This design was run with a modified .lib file in place of the original IHP SG13G2 PDK's. Gate delays, capacitances and power were changed (see the excerpt below), so these are not the results of the original IHP SG13G2. The PDK's .lef, .gds and wire RC files are unchanged.

[config.mk]
export PLATFORM = ihp-sg13g2
export DESIGN_NAME = alu_result_serializer
export DESIGN_NICKNAME = d
export VERILOG_FILES = /design/src/rtl/alu_result_serializer.sv
export SDC_FILE = /design/constraint.sdc
export NUM_CORES = 1
export LEC_CHECK = 0
export BUFFER_PORTS_ARGS = -buffer_cell sg13g2_buf_2
export CAP_MARGIN = 40
export CELL_PAD_IN_SITES_DETAIL_PLACEMENT = 1
export CELL_PAD_IN_SITES_GLOBAL_PLACEMENT = 1
export CORE_AREA = 18 18 81 84
export DETAILED_ROUTE_END_ITERATION = 16
export DIE_AREA = 0 0 99 102
export LIB_FILES = /design/modified/sg13g2_stdcell_typ_1p20V_25C.lib
export PLACE_DENSITY_LB_ADDON = 0.1
export SLEW_MARGIN = 20
export SYNTH_ARGS = -nofsm -noshare
export SYNTH_HDL_FRONTEND = slang
export SYNTH_SLANG_ARGS = --single-unit
export TNS_END_PERCENT = 10
[constraint.sdc]
create_clock -name CLK -period 2.2 [get_ports CLK]
set_input_delay 0.44 -clock CLK [delete_from_list [all_inputs] [get_ports CLK]]
set_output_delay 0.44 -clock CLK [all_outputs]
set_load 0.02 [all_outputs]
[src/rtl/alu_result_serializer.sv]
// Serializes the registered ALU result into the UART TX FIFO one byte at a time.
// A result that arrives while a transfer is still in progress is dropped and latched in OVR_ERR.
module alu_result_serializer #(
  parameter int ALU_WIDTH  = 16,
  parameter int DATA_WIDTH = 8,
  parameter int MSB_FIRST  = 0
) (
  input  logic                  CLK,
  input  logic                  RST,
  input  logic [ALU_WIDTH-1:0]  ALU_OUT,
  input  logic                  ALU_OUT_VALID,
  input  logic                  FIFO_FULL,
  output logic [DATA_WIDTH-1:0] WR_DATA,
  output logic                  WR_INC,
  output logic                  BUSY,
  output logic                  OVR_ERR,
  input  logic                  OVR_CLR
);

  localparam int NBYTES = (ALU_WIDTH + DATA_WIDTH - 1) / DATA_WIDTH;
  localparam int IDX_W  = (NBYTES > 1) ? $clog2(NBYTES) : 1;
  localparam int SH_W   = NBYTES * DATA_WIDTH;
  localparam logic [IDX_W-1:0] LAST_IDX = IDX_W'(NBYTES - 1);

  localparam logic [0:0] IDLE = 1'b0;
  localparam logic [0:0] SEND = 1'b1;

  logic [0:0]            state;
  logic [IDX_W-1:0]      idx;
  logic [IDX_W-1:0]      sel;
  logic [SH_W-1:0]       shadow;
  logic [DATA_WIDTH-1:0] cur_byte;
  logic                  wr_inc;
  logic                  ovr;

  // FIFO_FULL is the only input that reaches WR_INC combinationally.
  always_comb begin
    wr_inc   = (state == SEND) && !FIFO_FULL;
    sel      = (MSB_FIRST != 0) ? (LAST_IDX - idx) : idx;
    cur_byte = '0;
    for (int unsigned i = 0; i < NBYTES; i++) begin
      if (sel == IDX_W'(i)) cur_byte = shadow[i*DATA_WIDTH +: DATA_WIDTH];
    end
  end

  assign WR_INC  = wr_inc;
  assign WR_DATA = wr_inc ? cur_byte : '0;
  assign BUSY    = (state == SEND);
  assign OVR_ERR = ovr;

  always_ff @(posedge CLK or negedge RST) begin
    if (!RST) begin
      state  <= IDLE;
      idx    <= '0;
      shadow <= '0;
    end else begin
      case (state)
        IDLE: begin
          if (ALU_OUT_VALID) begin
            shadow <= SH_W'(ALU_OUT);
            idx    <= '0;
            state  <= SEND;
          end
        end
        SEND: begin
          if (wr_inc) begin
            if (idx == LAST_IDX) begin
              state <= IDLE;
              idx   <= '0;
            end else begin
              idx <= idx + IDX_W'(1);
            end
          end
        end
        default: begin
          state <= IDLE;
          idx   <= '0;
        end
      endcase
    end
  end

  // A new overrun outranks a clear in the same cycle.
  always_ff @(posedge CLK or negedge RST) begin
    if (!RST) begin
      ovr <= 1'b0;
    end else if (ALU_OUT_VALID && (state == SEND)) begin
      ovr <= 1'b1;
    end else if (OVR_CLR) begin
      ovr <= 1'b0;
    end
  end

endmodule

[ihp-sg13g2_excerpts/config.mk]
# Some lines of ihp-sg13g2/config.mk
# A value set with ?= is a default, which the design's own settings replace.
export DONT_USE_CELLS += \
sg13g2_lgcp_1 \
sg13g2_sighold \
sg13g2_slgcp_1 \
sg13g2_dfrbp_2
export MIN_ROUTING_LAYER    ?= Metal2
export MAX_ROUTING_LAYER    ?= Metal5
[ihp-sg13g2_excerpts/tech.lef]
# Some lines of ihp-sg13g2/lef/sg13g2_tech.lef
LAYER Metal1
  TYPE ROUTING ;
  DIRECTION HORIZONTAL ;
  PITCH 0.42 ;
  WIDTH 0.16 ;
END Metal1
LAYER Metal2
  TYPE ROUTING ;
  DIRECTION VERTICAL ;
  PITCH 0.48 ;
  WIDTH 0.20 ;
END Metal2
LAYER Metal3
  TYPE ROUTING ;
  DIRECTION HORIZONTAL ;
  PITCH 0.42 ;
  WIDTH 0.20 ;
END Metal3
LAYER Metal4
  TYPE ROUTING ;
  DIRECTION VERTICAL ;
  PITCH 0.48 ;
  WIDTH 0.20 ;
END Metal4
LAYER Metal5
  TYPE ROUTING ;
  DIRECTION HORIZONTAL ;
  PITCH 0.42 ;
  WIDTH 0.20 ;
END Metal5
# Some lines of ihp-sg13g2/lef/sg13g2_stdcell.lef
SITE CoreSite
  CLASS CORE ;
  SIZE 0.48 BY 3.78 ;
END CoreSite
[ihp-sg13g2_excerpts/setRC.tcl]
# Some lines of ihp-sg13g2/setRC.tcl
# Resistance in kohm and capacitance in pF, per um of wire. Final timing uses extracted values instead.
set_layer_rc -layer Metal2 -resistance 2.53519E-03 -capacitance 1.69121E-04
set_layer_rc -layer Metal3 -resistance 1.54329E-03 -capacitance 1.82832E-04
set_layer_rc -layer Metal4 -resistance 6.31424E-04 -capacitance 1.66454E-04
set_layer_rc -layer Metal5 -resistance 6.84051E-04 -capacitance 8.57431E-05
set_wire_rc -signal -resistance 2.07259E-03 -capacitance 1.73072E-04
set_wire_rc -clock -resistance 2.48603E-03 -capacitance 1.44812E-04
[ihp-sg13g2_excerpts/modified/cells.lib]
/* modified .lib: these are not the original PDK's values */
/* Excerpt of the modified library that the flow read. Cells: for some kinds of gate, the type with
   the most total area after synthesis (run 1). It also covers part of the worst setup path after
   layout (run 1). Delay tables are given for some arcs of that path, cut to the rows and columns
   near its slews and loads. The other tables are samples, cut to their first index points. Other
   cells, attributes and tables are omitted. */
/* /design/modified/sg13g2_stdcell_typ_1p20V_25C.lib (modified) */
library (sg13g2_stdcell_typ_1p20V_25C) {
  delay_model : table_lookup;
  capacitive_load_unit (1,pf);
  leakage_power_unit : "1pW";
  time_unit : "1ns";
  voltage_unit : "1V";
  nom_voltage : 1.2;
  power_lut_template (POWER_7x7ds1) {
    variable_1 : input_transition_time;
    variable_2 : total_output_net_capacitance;
  }
  lu_table_template (TIMING_DELAY_7x7ds1) {
    variable_1 : input_net_transition;
    variable_2 : total_output_net_capacitance;
  }
  power_lut_template (passive_POWER_7x1ds1) {
    variable_1 : input_transition_time;
  }
  cell (sg13g2_a21oi_1) {
    area : 9.072;
    cell_leakage_power : 130.504;
    pin (Y) {
      direction : "output";
      function : "!((A1*A2)+B1)";
      max_capacitance : 0.3;
      timing () {
        related_pin : "A1";
        timing_sense : negative_unate;
        timing_type : combinational;
        cell_rise (TIMING_DELAY_7x7ds1) {
          index_1 ("0.0186, 0.0966");
          index_2 ("0.001, 0.0234, 0.039");
          values ( \
            "0.0670816, 0.255545, 0.384292", \
            "0.103886, 0.301962, 0.431315" \
          );
        }
      }
    }
    pin (A1) {
      direction : "input";
      capacitance : 0.00340573;
    }
    pin (A2) {
      direction : "input";
      capacitance : 0.00344592;
    }
    pin (B1) {
      direction : "input";
      capacitance : 0.00325247;
    }
  }
  cell (sg13g2_buf_16) {
    area : 45.36;
    cell_leakage_power : 1510.08;
    pin (X) {
      direction : "output";
      function : "A";
      max_capacitance : 4.8;
    }
    pin (A) {
      direction : "input";
      capacitance : 0.0173909;
    }
  }
  cell (sg13g2_buf_2) {
    area : 9.072;
    pin (X) {
      direction : "output";
      function : "A";
      max_capacitance : 0.6;
      timing () {
        related_pin : "A";
        timing_sense : positive_unate;
        timing_type : combinational;
        cell_rise (TIMING_DELAY_7x7ds1) {
          index_1 ("0.0966, 0.174, 0.3294");
          index_2 ("0.001, 0.0468");
          values ( \
            "0.183276, 0.322857", \
            "0.230757, 0.373241", \
            "0.299472, 0.450245" \
          );
        }
      }
    }
    pin (A) {
      direction : "input";
      capacitance : 0.00267165;
    }
  }
  cell (sg13g2_buf_4) {
    area : 14.5152;
    pin (X) {
      direction : "output";
      function : "A";
      max_capacitance : 1.2;
      timing () {
        related_pin : "A";
        timing_sense : positive_unate;
        timing_type : combinational;
        cell_rise (TIMING_DELAY_7x7ds1) {
          index_1 ("0.0186, 0.0966, 0.174");
          index_2 ("0.001, 0.0936");
          values ( \
            "0.138891, 0.287085", \
            "0.220622, 0.371134", \
            "0.278455, 0.433815" \
          );
        }
      }
    }
    pin (A) {
      direction : "input";
      capacitance : 0.00377619;
    }
  }
  cell (sg13g2_dfrbpq_1) {
    area : 48.9888;
    cell_leakage_power : 939.349;
    pin (Q) {
      direction : "output";
      function : "IQ";
      max_capacitance : 0.3;
      timing () {
        related_pin : "CLK";
        timing_sense : non_unate;
        timing_type : rising_edge;
        cell_rise (TIMING_DELAY_7x7ds1) {
          index_1 ("0.0966, 0.174, 0.3294");
          index_2 ("0.001, 0.0234, 0.039");
          values ( \
            "0.283069, 0.379165, 0.442576", \
            "0.320546, 0.416465, 0.47986", \
            "0.376684, 0.472571, 0.536109" \
          );
        }
      }
    }
    pin (CLK) {
      direction : "input";
      capacitance : 0.00299125;
      internal_power () {
        rise_power (passive_POWER_7x1ds1) {
          index_1 ("0.0186, 0.0966, 0.174");
          values ( \
            "0.0115991, 0.0111935, 0.0112212" \
          );
        }
      }
    }
    pin (D) {
      direction : "input";
      capacitance : 0.00153319;
    }
    pin (RESET_B) {
      direction : "input";
      capacitance : 0.00549359;
    }
    ff (IQ,IQN) {
      clear : "RESET_B'";
      clocked_on : "CLK";
      next_state : "D";
    }
  }
  cell (sg13g2_inv_1) {
    area : 5.4432;
    cell_leakage_power : 63.0032;
    pin (Y) {
      direction : "output";
      function : "!(A)";
      max_capacitance : 0.3;
      timing () {
        related_pin : "A";
        timing_sense : negative_unate;
        timing_type : combinational;
        cell_rise (TIMING_DELAY_7x7ds1) {
          index_1 ("0.0186, 0.0966, 0.174");
          index_2 ("0.001, 0.0234, 0.039");
          values ( \
            "0.0257059, 0.106121, 0.160171", \
            "0.0497917, 0.159224, 0.215427", \
            "0.0618241, 0.201288, 0.264046" \
          );
        }
      }
    }
    pin (A) {
      direction : "input";
      capacitance : 0.0028101;
    }
  }
  cell (sg13g2_mux2_1) {
    area : 18.144;
    cell_leakage_power : 362.118;
    pin (X) {
      direction : "output";
      function : "(!S*A0)+(S*A1)";
      max_capacitance : 0.3;
      timing () {
        related_pin : "A0";
        timing_sense : positive_unate;
        timing_type : combinational;
        cell_rise (TIMING_DELAY_7x7ds1) {
          index_1 ("0.0186, 0.0966, 0.174");
          index_2 ("0.001, 0.0234");
          values ( \
            "0.153192, 0.290128", \
            "0.222054, 0.359635", \
            "0.268915, 0.408227" \
          );
        }
      }
      internal_power () {
        related_pin : "S";
        rise_power (POWER_7x7ds1) {
          index_1 ("0.0186, 0.0966, 0.174");
          index_2 ("0.001, 0.0234, 0.039");
          values ( \
            "0.00698911, 0.00728217, 0.00730335", \
            "0.00691878, 0.00719698, 0.00724195", \
            "0.00689476, 0.00711844, 0.00716587" \
          );
        }
      }
    }
    pin (A0) {
      direction : "input";
      capacitance : 0.0025303;
    }
    pin (A1) {
      direction : "input";
      capacitance : 0.002625;
    }
    pin (S) {
      direction : "input";
      capacitance : 0.00459578;
    }
  }
  cell (sg13g2_nand2_1) {
    area : 7.2576;
    pin (Y) {
      direction : "output";
      function : "!(A*B)";
      max_capacitance : 0.3;
      timing () {
        related_pin : "A";
        timing_sense : negative_unate;
        timing_type : combinational;
        cell_fall (TIMING_DELAY_7x7ds1) {
          index_1 ("0.0966, 0.174, 0.3294");
          index_2 ("0.001, 0.0234, 0.039");
          values ( \
            "0.057695, 0.180503, 0.250893", \
            "0.0716922, 0.219306, 0.294507", \
            "0.0908341, 0.280299, 0.36852" \
          );
        }
      }
    }
    pin (A) {
      direction : "input";
      capacitance : 0.00271277;
    }
    pin (B) {
      direction : "input";
      capacitance : 0.00279943;
    }
  }
  cell (sg13g2_nand2b_1) {
    area : 9.072;
    cell_leakage_power : 146.625;
    pin (Y) {
      direction : "output";
      function : "!(!A_N*B)";
      max_capacitance : 0.3;
      internal_power () {
        related_pin : "B";
        rise_power (POWER_7x7ds1) {
          index_1 ("0.0186, 0.0966, 0.174");
          index_2 ("0.001, 0.0234, 0.039");
          values ( \
            "0.00205745, 0.00221165, 0.00218527", \
            "0.00191176, 0.00207881, 0.00210314", \
            "0.00204307, 0.00201805, 0.00205491" \
          );
        }
      }
    }
    pin (A_N) {
      direction : "input";
      capacitance : 0.00210765;
    }
    pin (B) {
      direction : "input";
      capacitance : 0.00284385;
    }
  }
  cell (sg13g2_nor2b_1) {
    area : 9.072;
    cell_leakage_power : 212.321;
    pin (Y) {
      direction : "output";
      function : "!(A+!B_N)";
      max_capacitance : 0.3;
      timing () {
        related_pin : "A";
        timing_sense : negative_unate;
        timing_type : combinational;
        cell_rise (TIMING_DELAY_7x7ds1) {
          index_1 ("0.0186, 0.0966, 0.174");
          index_2 ("0.001, 0.0234, 0.039");
          values ( \
            "0.0522766, 0.24877, 0.382219", \
            "0.0862161, 0.300973, 0.434592", \
            "0.104512, 0.350467, 0.486193" \
          );
        }
      }
    }
    pin (A) {
      direction : "input";
      capacitance : 0.00339124;
    }
    pin (B_N) {
      direction : "input";
      capacitance : 0.00262848;
    }
  }
  cell (sg13g2_xnor2_1) {
    area : 14.5152;
    cell_leakage_power : 272.674;
    pin (Y) {
      direction : "output";
      function : "!(A^B)";
      max_capacitance : 0.3;
      timing () {
        related_pin : "A";
        timing_sense : non_unate;
        timing_type : combinational;
        cell_rise (TIMING_DELAY_7x7ds1) {
          index_1 ("0.0186, 0.0966, 0.174");
          index_2 ("0.001, 0.0234, 0.039");
          values ( \
            "0.0941053, 0.322498, 0.47808", \
            "0.141752, 0.378149, 0.534361", \
            "0.171352, 0.426215, 0.583776" \
          );
        }
      }
    }
    pin (A) {
      direction : "input";
      capacitance : 0.00584666;
    }
    pin (B) {
      direction : "input";
      capacitance : 0.00529184;
    }
  }
}
# results with the modified .lib
==> Use of the excerpt's cells after synthesis (run 1) <==
{ "synth_cell_usage": {"columns": ["lib_cell", "count", "area_um2"], "rows": [
  ["dfrbpq_1", 19, 930.8],
  ["mux2_1", 10, 181.4],
  ["nand2b_1", 10, 90.7],
  ["a21oi_1", 8, 72.6],
  ["nand2_1", 8, 58.1],
  ["buf_16", 1, 45.4],
  ["buf_2", 2, 18.1],
  ["nor2b_1", 2, 18.1],
  ["xnor2_1", 1, 14.5],
  ["inv_1", 1, 5.4],
  ["types not in the excerpt (5)", 12, 208.7],
  ["total", 74, 1643.8]
]} }

==> Worst setup path after layout (run 1), arc by arc <==
With extracted wires. A load is pins plus wire; the timer also models wire resistance, so a delay can differ from the table's value at that load.
{ "layout_path_start": {"path_type": "register -> output", "launch_clock_arrival_ns": 0.4323} }
{ "layout_path_arcs": {"columns": ["lib_cell", "arc", "edge_in_out", "input_wire_delay_ns", "input_transition_ns", "load_cap_pF", "cell_delay_ns"], "rows": [
  ["dfrbpq_1", "CLK -> Q", "rise -> rise", 0.0000, 0.1280, 0.0249, 0.4003],
  ["buf_4", "A -> X", "rise -> rise", 0.0001, 0.1562, 0.0333, 0.3186],
  ["nand2_1", "A -> Y", "rise -> fall", 0.0005, 0.1040, 0.0040, 0.0760],
  ["a21oi_1", "A1 -> Y", "fall -> rise", 0.0000, 0.0539, 0.0058, 0.1255],
  ["buf_2", "A -> X", "rise -> rise", 0.0001, 0.1145, 0.0232, 0.2621]
]} }
{ "layout_path_end": {"arrival_ns": 1.6160, "required_ns": 1.7600, "path_slack_ns": 0.1440} }

# results with the modified .lib
==> results of run 1 <==
-- what timing repair did --
item / CTS / global route
resized for setup: 0 / 6
setup buffers: 3 / 2
endpoints found under the hold margin: 0 / 0
setup endpoints to repair: 3 / 8
-- layout make-up --
cell class,count,area share (%)
sequential,19,46.90
multi-input combinational,49,30.84
timing repair buffer,43,19.43
clock buffer,5,2.281
clock inverter,1,0.2737
inverter,1,0.2737
-- synth_stat cells --
library cell / instances / area, µm²
dfrbpq_1: 19 / 930.8
mux2_1: 10 / 181.4
nand2b_1: 10 / 90.72
a21oi_1: 8 / 72.58
nand2_1: 8 / 58.06
mux2_2: 7 / 139.7
a21o_1: 2 / 25.40
buf_2: 2 / 18.14
nor2b_1: 2 / 18.14
buf_1: 1 / 7.258
buf_16: 1 / 45.36
buf_8: 1 / 23.59
inv_1: 1 / 5.443
nor2b_2: 1 / 12.70
xnor2_1: 1 / 14.52
-- per-stage QoR --
stage	setup TNS [ps]	setup WS [ps]	util, %	area, µm²	hold slack (ps)
after floorplan	0	662.5	-	1644	508.3
after global placement	0	252.7	47.06	1887	515.6
after detailed placement	0	220.0	47.06	1887	521.4
after CTS	0	30.53	48.87	1960	273.2
after global routing	-69.21	-24.79	49.59	1989	254.0
final	0	144.0	49.59	1989	289.8
-- how the worst max path moves through the flow --
stage / end / slack, ps / cells after the start
CTS: WR_DATA[7] / 30 / 4
global route: WR_DATA[4] / -20 / 4
detailed placement: WR_DATA[0] / 220 / 5
floorplan: WR_DATA[0] / 660 / 3
finish: WR_DATA[7] / 140 / 4
global placement: WR_DATA[0] / 250 / 5
-- where the power goes --
part	switching (µW)	internal [µW]
clock	79.1	56.9
combinational	177	242
sequential	60.1	724
-- critical path, cell delays in order (launching register included) --
cell      delay (ps)
dfrbpq_1         400
buf_4            320
nand2_1           80
a21oi_1          130
buf_2            260
-- registers in the layout, summed over array words and instances (netlist names) --
| register | flops |
|---|---|
| BUSY | 1 |
| shadow | 16 |
| idx | 1 |
| OVR_ERR | 1 |
-- cell families after synthesis --
kind of cell / count (synthesis)
AO/OA/AOI/OAI: 10
flip-flops: 19
multiplexers: 17
AND/OR/NAND/NOR: 21
XOR/XNOR: 1
buffers and inverters: 6
-- per-layer routing --
layer | wire length [µm] | vias up
Metal1 | - | 353
Metal2 | 1818 | 291
Metal3 | 1387 | 2
Metal4 | 10 | 0
Metal5 | 0 | -
==> metrics.txt, run 1 <==
Reg2Reg Depth 3; Top-Level Pins 32; Syn Nets 95; yosys warns 1; fin crit period 2056 ps; First-pass DRT Iterations 4; crit path DAT 1620 ps; unrepaired setup endpoints after global routing true; Clock Sinks 19; # Max-Cap Violations 0; Tcrit/Tclk final 93.45%; Iter 0 DRT Violations 15; Netlist cell types 15; Metal3 capacity usage during global routing 7.692%; # hold bufs at CTS 0; IO buf count 31; main combinational cell family by area after synthesis multiplexers; fmax 486.4 MHz; number of diodes 0; hold_sp OVR_CLR; FF+latch area 932.6 µm²; sequential area share after synthesis 56.62%; WHS Endpoint OVR_ERR; skew final 14.98 ps; gr ovfl total 0; commonest non-fill, non-tap cell in the layout buf_2; final max-slew violation count 0; overall power 1339 µW; post-route ant nets 0; Row Count 17; fin cells 118; Power Dens Cells 673.3 nW/µm²; Reg2Reg Launch Point BUSY; complex-gate fraction of the synthesized area 5.960%; Simple-Gate Fraction of Synth Area 10.93%; area of the multi-input gates 613.3 µm²; Seq cells post-synth 19; H-tree levels 2; Metal4 GRT Util 0%; Vias 646; vias per inst 5.475; Hold Crit Depth 3; setup slack, reg-to-reg 770 ps; Die H 102 µm; Total GRT Usage 4.933%; vias in the first global route 737; Clock Latency Late Sink 430 ps; Layout Nets 140; root buffer cell buf_2; largest net degree at the start of global routing 9; Tap Count 0; commonest non-fill, non-tap cells in the layout buf_2 (42), dfrbpq_1 (18), nand2b_1 (10), mux2_1 (10); Most Crowded Layer GR Metal2; initial antenna violation count 0; final setup violation count 0; GRT Metal2 Usage 12.51%; Crit Path Max Fanout 7; mux contribution to synthesized area 19.54%; share of layout cells above drive strength 1 44.07%; synthesized instance count 74; die area 10100 µm²; CTS tree done; xor/xnor share of the synthesized area 0.8830%; Critical Path Source idx; Worst Tran Pin Value 313.9 ps; CTS max path bufs 2; Core Region 4010 µm²; die width 99 µm; Setup crit end kind output pin; placed cell count 107; RR Endpoint shadow[12]; Max-slew headroom 87.48%; dpl hpwl 2444 µm; Lkg Pwr 0.2540 µW; global-route wire length before repair 5104 µm; WL final 3217 µm; clock buffers created by TritonCTS 5; Peak VDD IR 3.366 mV; Synth Cell Area 1644 µm²; Critical Setup Path Class reg -> out; Avg Cell Area, Syn 22.21 µm²; Starting Density 41.00%; Layout Area Growth over Synthesis 20.97%; GP Congestion 0.4932; clk slew on worst S/H paths 130 ps; drt drc 0; CP required 1760 ps; pins over their fanout limit 0; routed len/inst 27.26 µm; filler instances 269; outcome complete, no violations; Final Hold Viols 0; worst hold path class in -> reg; Critical Path Start Type flip-flop
Power figures use the tool's default switching activity.
==> inputs of run 2 (changes only) <==
--- a/config.mk
+++ b/config.mk
@@ -5,13 +5,14 @@
 export SDC_FILE = /design/constraint.sdc
 export NUM_CORES = 1
 export LEC_CHECK = 0
+export ABC_AREA = 1
 export BUFFER_PORTS_ARGS = -buffer_cell sg13g2_buf_2
 export CAP_MARGIN = 40
 export CELL_PAD_IN_SITES_DETAIL_PLACEMENT = 1
 export CELL_PAD_IN_SITES_GLOBAL_PLACEMENT = 1
-export CORE_AREA = 18 18 81 84
+export CORE_ASPECT_RATIO = 1.2
+export CORE_UTILIZATION = 35
 export DETAILED_ROUTE_END_ITERATION = 16
-export DIE_AREA = 0 0 99 102
 export LIB_FILES = /design/modified/sg13g2_stdcell_typ_1p20V_25C.lib
 export PLACE_DENSITY_LB_ADDON = 0.1
 export SLEW_MARGIN = 20
==> constraint.sdc (replaced) <==
create_clock -name CLK -period 1.7 [get_ports CLK]
set_input_delay 0.34 -clock CLK [delete_from_list [all_inputs] [get_ports CLK]]
set_output_delay 0.34 -clock CLK [all_outputs]
set_load 0.02 [all_outputs]
# results with the modified .lib
==> run 2 against run 1 <==
  * Sequential power up 26%
  * Total power grew 50%
  * Largest cell class unchanged
  * Final cell count up 42%
  * Worst hold slack got worse by 140 ps
  * Critical path depth rose by 1
  * Synthesized cell count rose by 59%
  * Worst setup slack lost 190 ps
  * Highest routed layer unchanged
  * Die area is 10% higher
  * The run now ends with setup timing unresolved
==> metrics.txt, run 2 <==
outcome finished with violations; violated checks setup timing; commonest non-fill, non-tap cells in the layout buf_2 (25), inv_1 (21), nand2_1 (21); Vias 821; yosys warns 1; filler instances 349; post-route ant nets 0; CP required 1360 ps; dpl hpwl 2726 µm; Crit Path Max Fanout 3; Peak VDD IR 5.254 mV; initial antenna violation count 0; # Max-Cap Violations 0; final setup violation count 8; sequential area share after synthesis 53.55%; fmax 572.6 MHz; Layout Nets 190; Iter 0 DRT Violations 34; die width 99.33 µm; vias per inst 4.887; Yosys top cell area share 53.55%; Power Dens Cells 848.8 nW/µm²; synthesized instance count 118; gr ovfl total 0; Setup crit end kind output pin; Clock Latency Late Sink 410 ps; pins over their fanout limit 0; max reg flops 16; synth top area cells dfrbpq_1 (54%), nand2_1 (9.2%), o21ai_1 (8.9%), inv_1 (8.5%), nand2b_1 (8.4%); die area 11140 µm²; Clock Sinks 19; First-pass DRT Iterations 4; routed len/inst 21.38 µm; root buffer cell buf_4; Core Region 4826 µm²; setup ws final -46.53 ps; CTS max path bufs 2; IO buf count 31; share of layout cells above drive strength 1 32.14%; unrepaired setup endpoints after global routing true; Core Util, Final 48.91%; Netlist cell types 10; Starting Density 36.02%; Synth top cells by count inv_1 (27), nand2_1 (22), dfrbpq_1 (19), o21ai_1 (17), nand2b_1 (16); Tap Count 0; final max-slew violation count 0; largest net degree at the start of global routing 9; H-tree levels 2; clock buffers created by TritonCTS 5; Max-slew headroom 85.19%; Seq cells post-synth 19; area of the multi-input gates 564.3 µm²; ys flop type dfrbpq_1; Layout Area Growth over Synthesis 35.80%; Worst Tran Pin Value 371.3 ps; Row Count 20; clk slew on worst S/H paths 80 ps; Critical Setup Path Class reg -> out; FF+latch area 934.4 µm²; crit path DAT 1410 ps; GP Congestion 0.4785; Synth Cell Area 1738 µm²; Top-Level Pins 32; Lkg Pwr 0.2957 µW; commonest non-fill, non-tap cell in the layout buf_2; overall power 2004 µW; largest area contributor in the netlist dfrbpq_1; Critical Path Start Type flip-flop; fin crit period 1747 ps; Final Hold Viols 0; Tcrit/Tclk final 102.7%; Die H 112.2 µm; vias in the first global route 905; Total GRT Usage 4.987%; CTS tree done; Avg Cell Area, Syn 14.73 µm²; Biggest register shadow; Place WS 19.18 ps; global-route wire length before repair 5781 µm; worst hold path class in -> reg; number of diodes 0; skew final 2.295 ps; drt drc 0; Syn Nets 139; WL final 3592 µm; most common cell in the netlist inv_1
==> run 2: changes by cell type after synthesis, moves of 6 or more <==
cell      delta
inv_1       +26
o21ai_1     +17
nand2_1     +14
mux2_1      -10
nand3_1     +10
a21oi_1      -8
mux2_2       -7
nand2b_1     +6
==> run 2: repair_timing <==
item                                    in CTS  in global routing
setup buffers                                4                  0
pin swaps                                    4                  1
endpoints found under the setup margin       9                  9
gates resized for setup                     27                  4
hold buffers                                 0                  0
cloned                                       0                  0
==> run 2: worst max-delay path, stage by stage, from the launching register on <==
cell and delay [ps]:
dfrbpq_2 360, buf_1 210, nand2b_1 70, nand3_1 130, inv_2 70, buf_8 160
==> run 2: final timing paths <==
kind	endpoint	from	slack (ps)	depth (start not counted)
max	WR_DATA[5]	idx	-50	5
min	OVR_ERR	OVR_CLR	150	2
max reg2reg	shadow[7]	BUSY	310	6
min reg2reg	shadow[2]	shadow[2]	430	2
max in group asynchronous	shadow[5]	RST	840	2
min in group asynchronous	shadow[15]	RST	290	1
==> run 2: kinds of logic (layout without fill, tap and decap cells) <==
group / count (synthesis) / after routing / share of synthesized area [%]
buf+inv: 33 / 83 / 14.20
compound gates: 17 / 17 / 8.873
flops: 19 / 19 / 53.55
simple gates: 49 / 49 / 23.38
==> run 2: power by group <==
| group | total (µW) | switching (µW) | internal, µW |
|---|---|---|---|
| logic | 776 | 320 | 457 |
| clock network | 242 | 106 | 136 |
| registers | 985 | 66.0 | 919 |
==> run 2: area by class of cell <==
| cell class | count | area share, % |
|---|---|---|
| Sequential cell | 19 | 39.59 |
| Timing Repair Buffer | 48 | 25.21 |
| Multi-Input combinational cell | 66 | 23.90 |
| Inverter | 29 | 7.994 |
| Clock buffer | 5 | 3.075 |
| Clock inverter | 1 | 0.2306 |
==> run 2: metrics by stage <==
stage	instances	setup TNS (ps)	area (µm²)	hold WS, ps
finish	168	-140.4	2361	150.9
global route	168	-983.0	2361	114.4
CTS	168	-137.5	2315	130.1
detailed placement	158	0	2029	398.3
global placement	158	0	2029	395.4
floorplan	118	0	1738	378.8
==> run 2: layer usage <==
layer | vias up | routed length, µm | part of all wire (%) | track usage, %
Metal1 | 471 | - | - | -
Metal2 | 348 | 2079 | 58 | 12.66
Metal3 | 2 | 1504 | 42 | 7.805
Metal4 | 0 | 8 | 0.22 | 0
Metal5 | - | 0 | 0 | 0
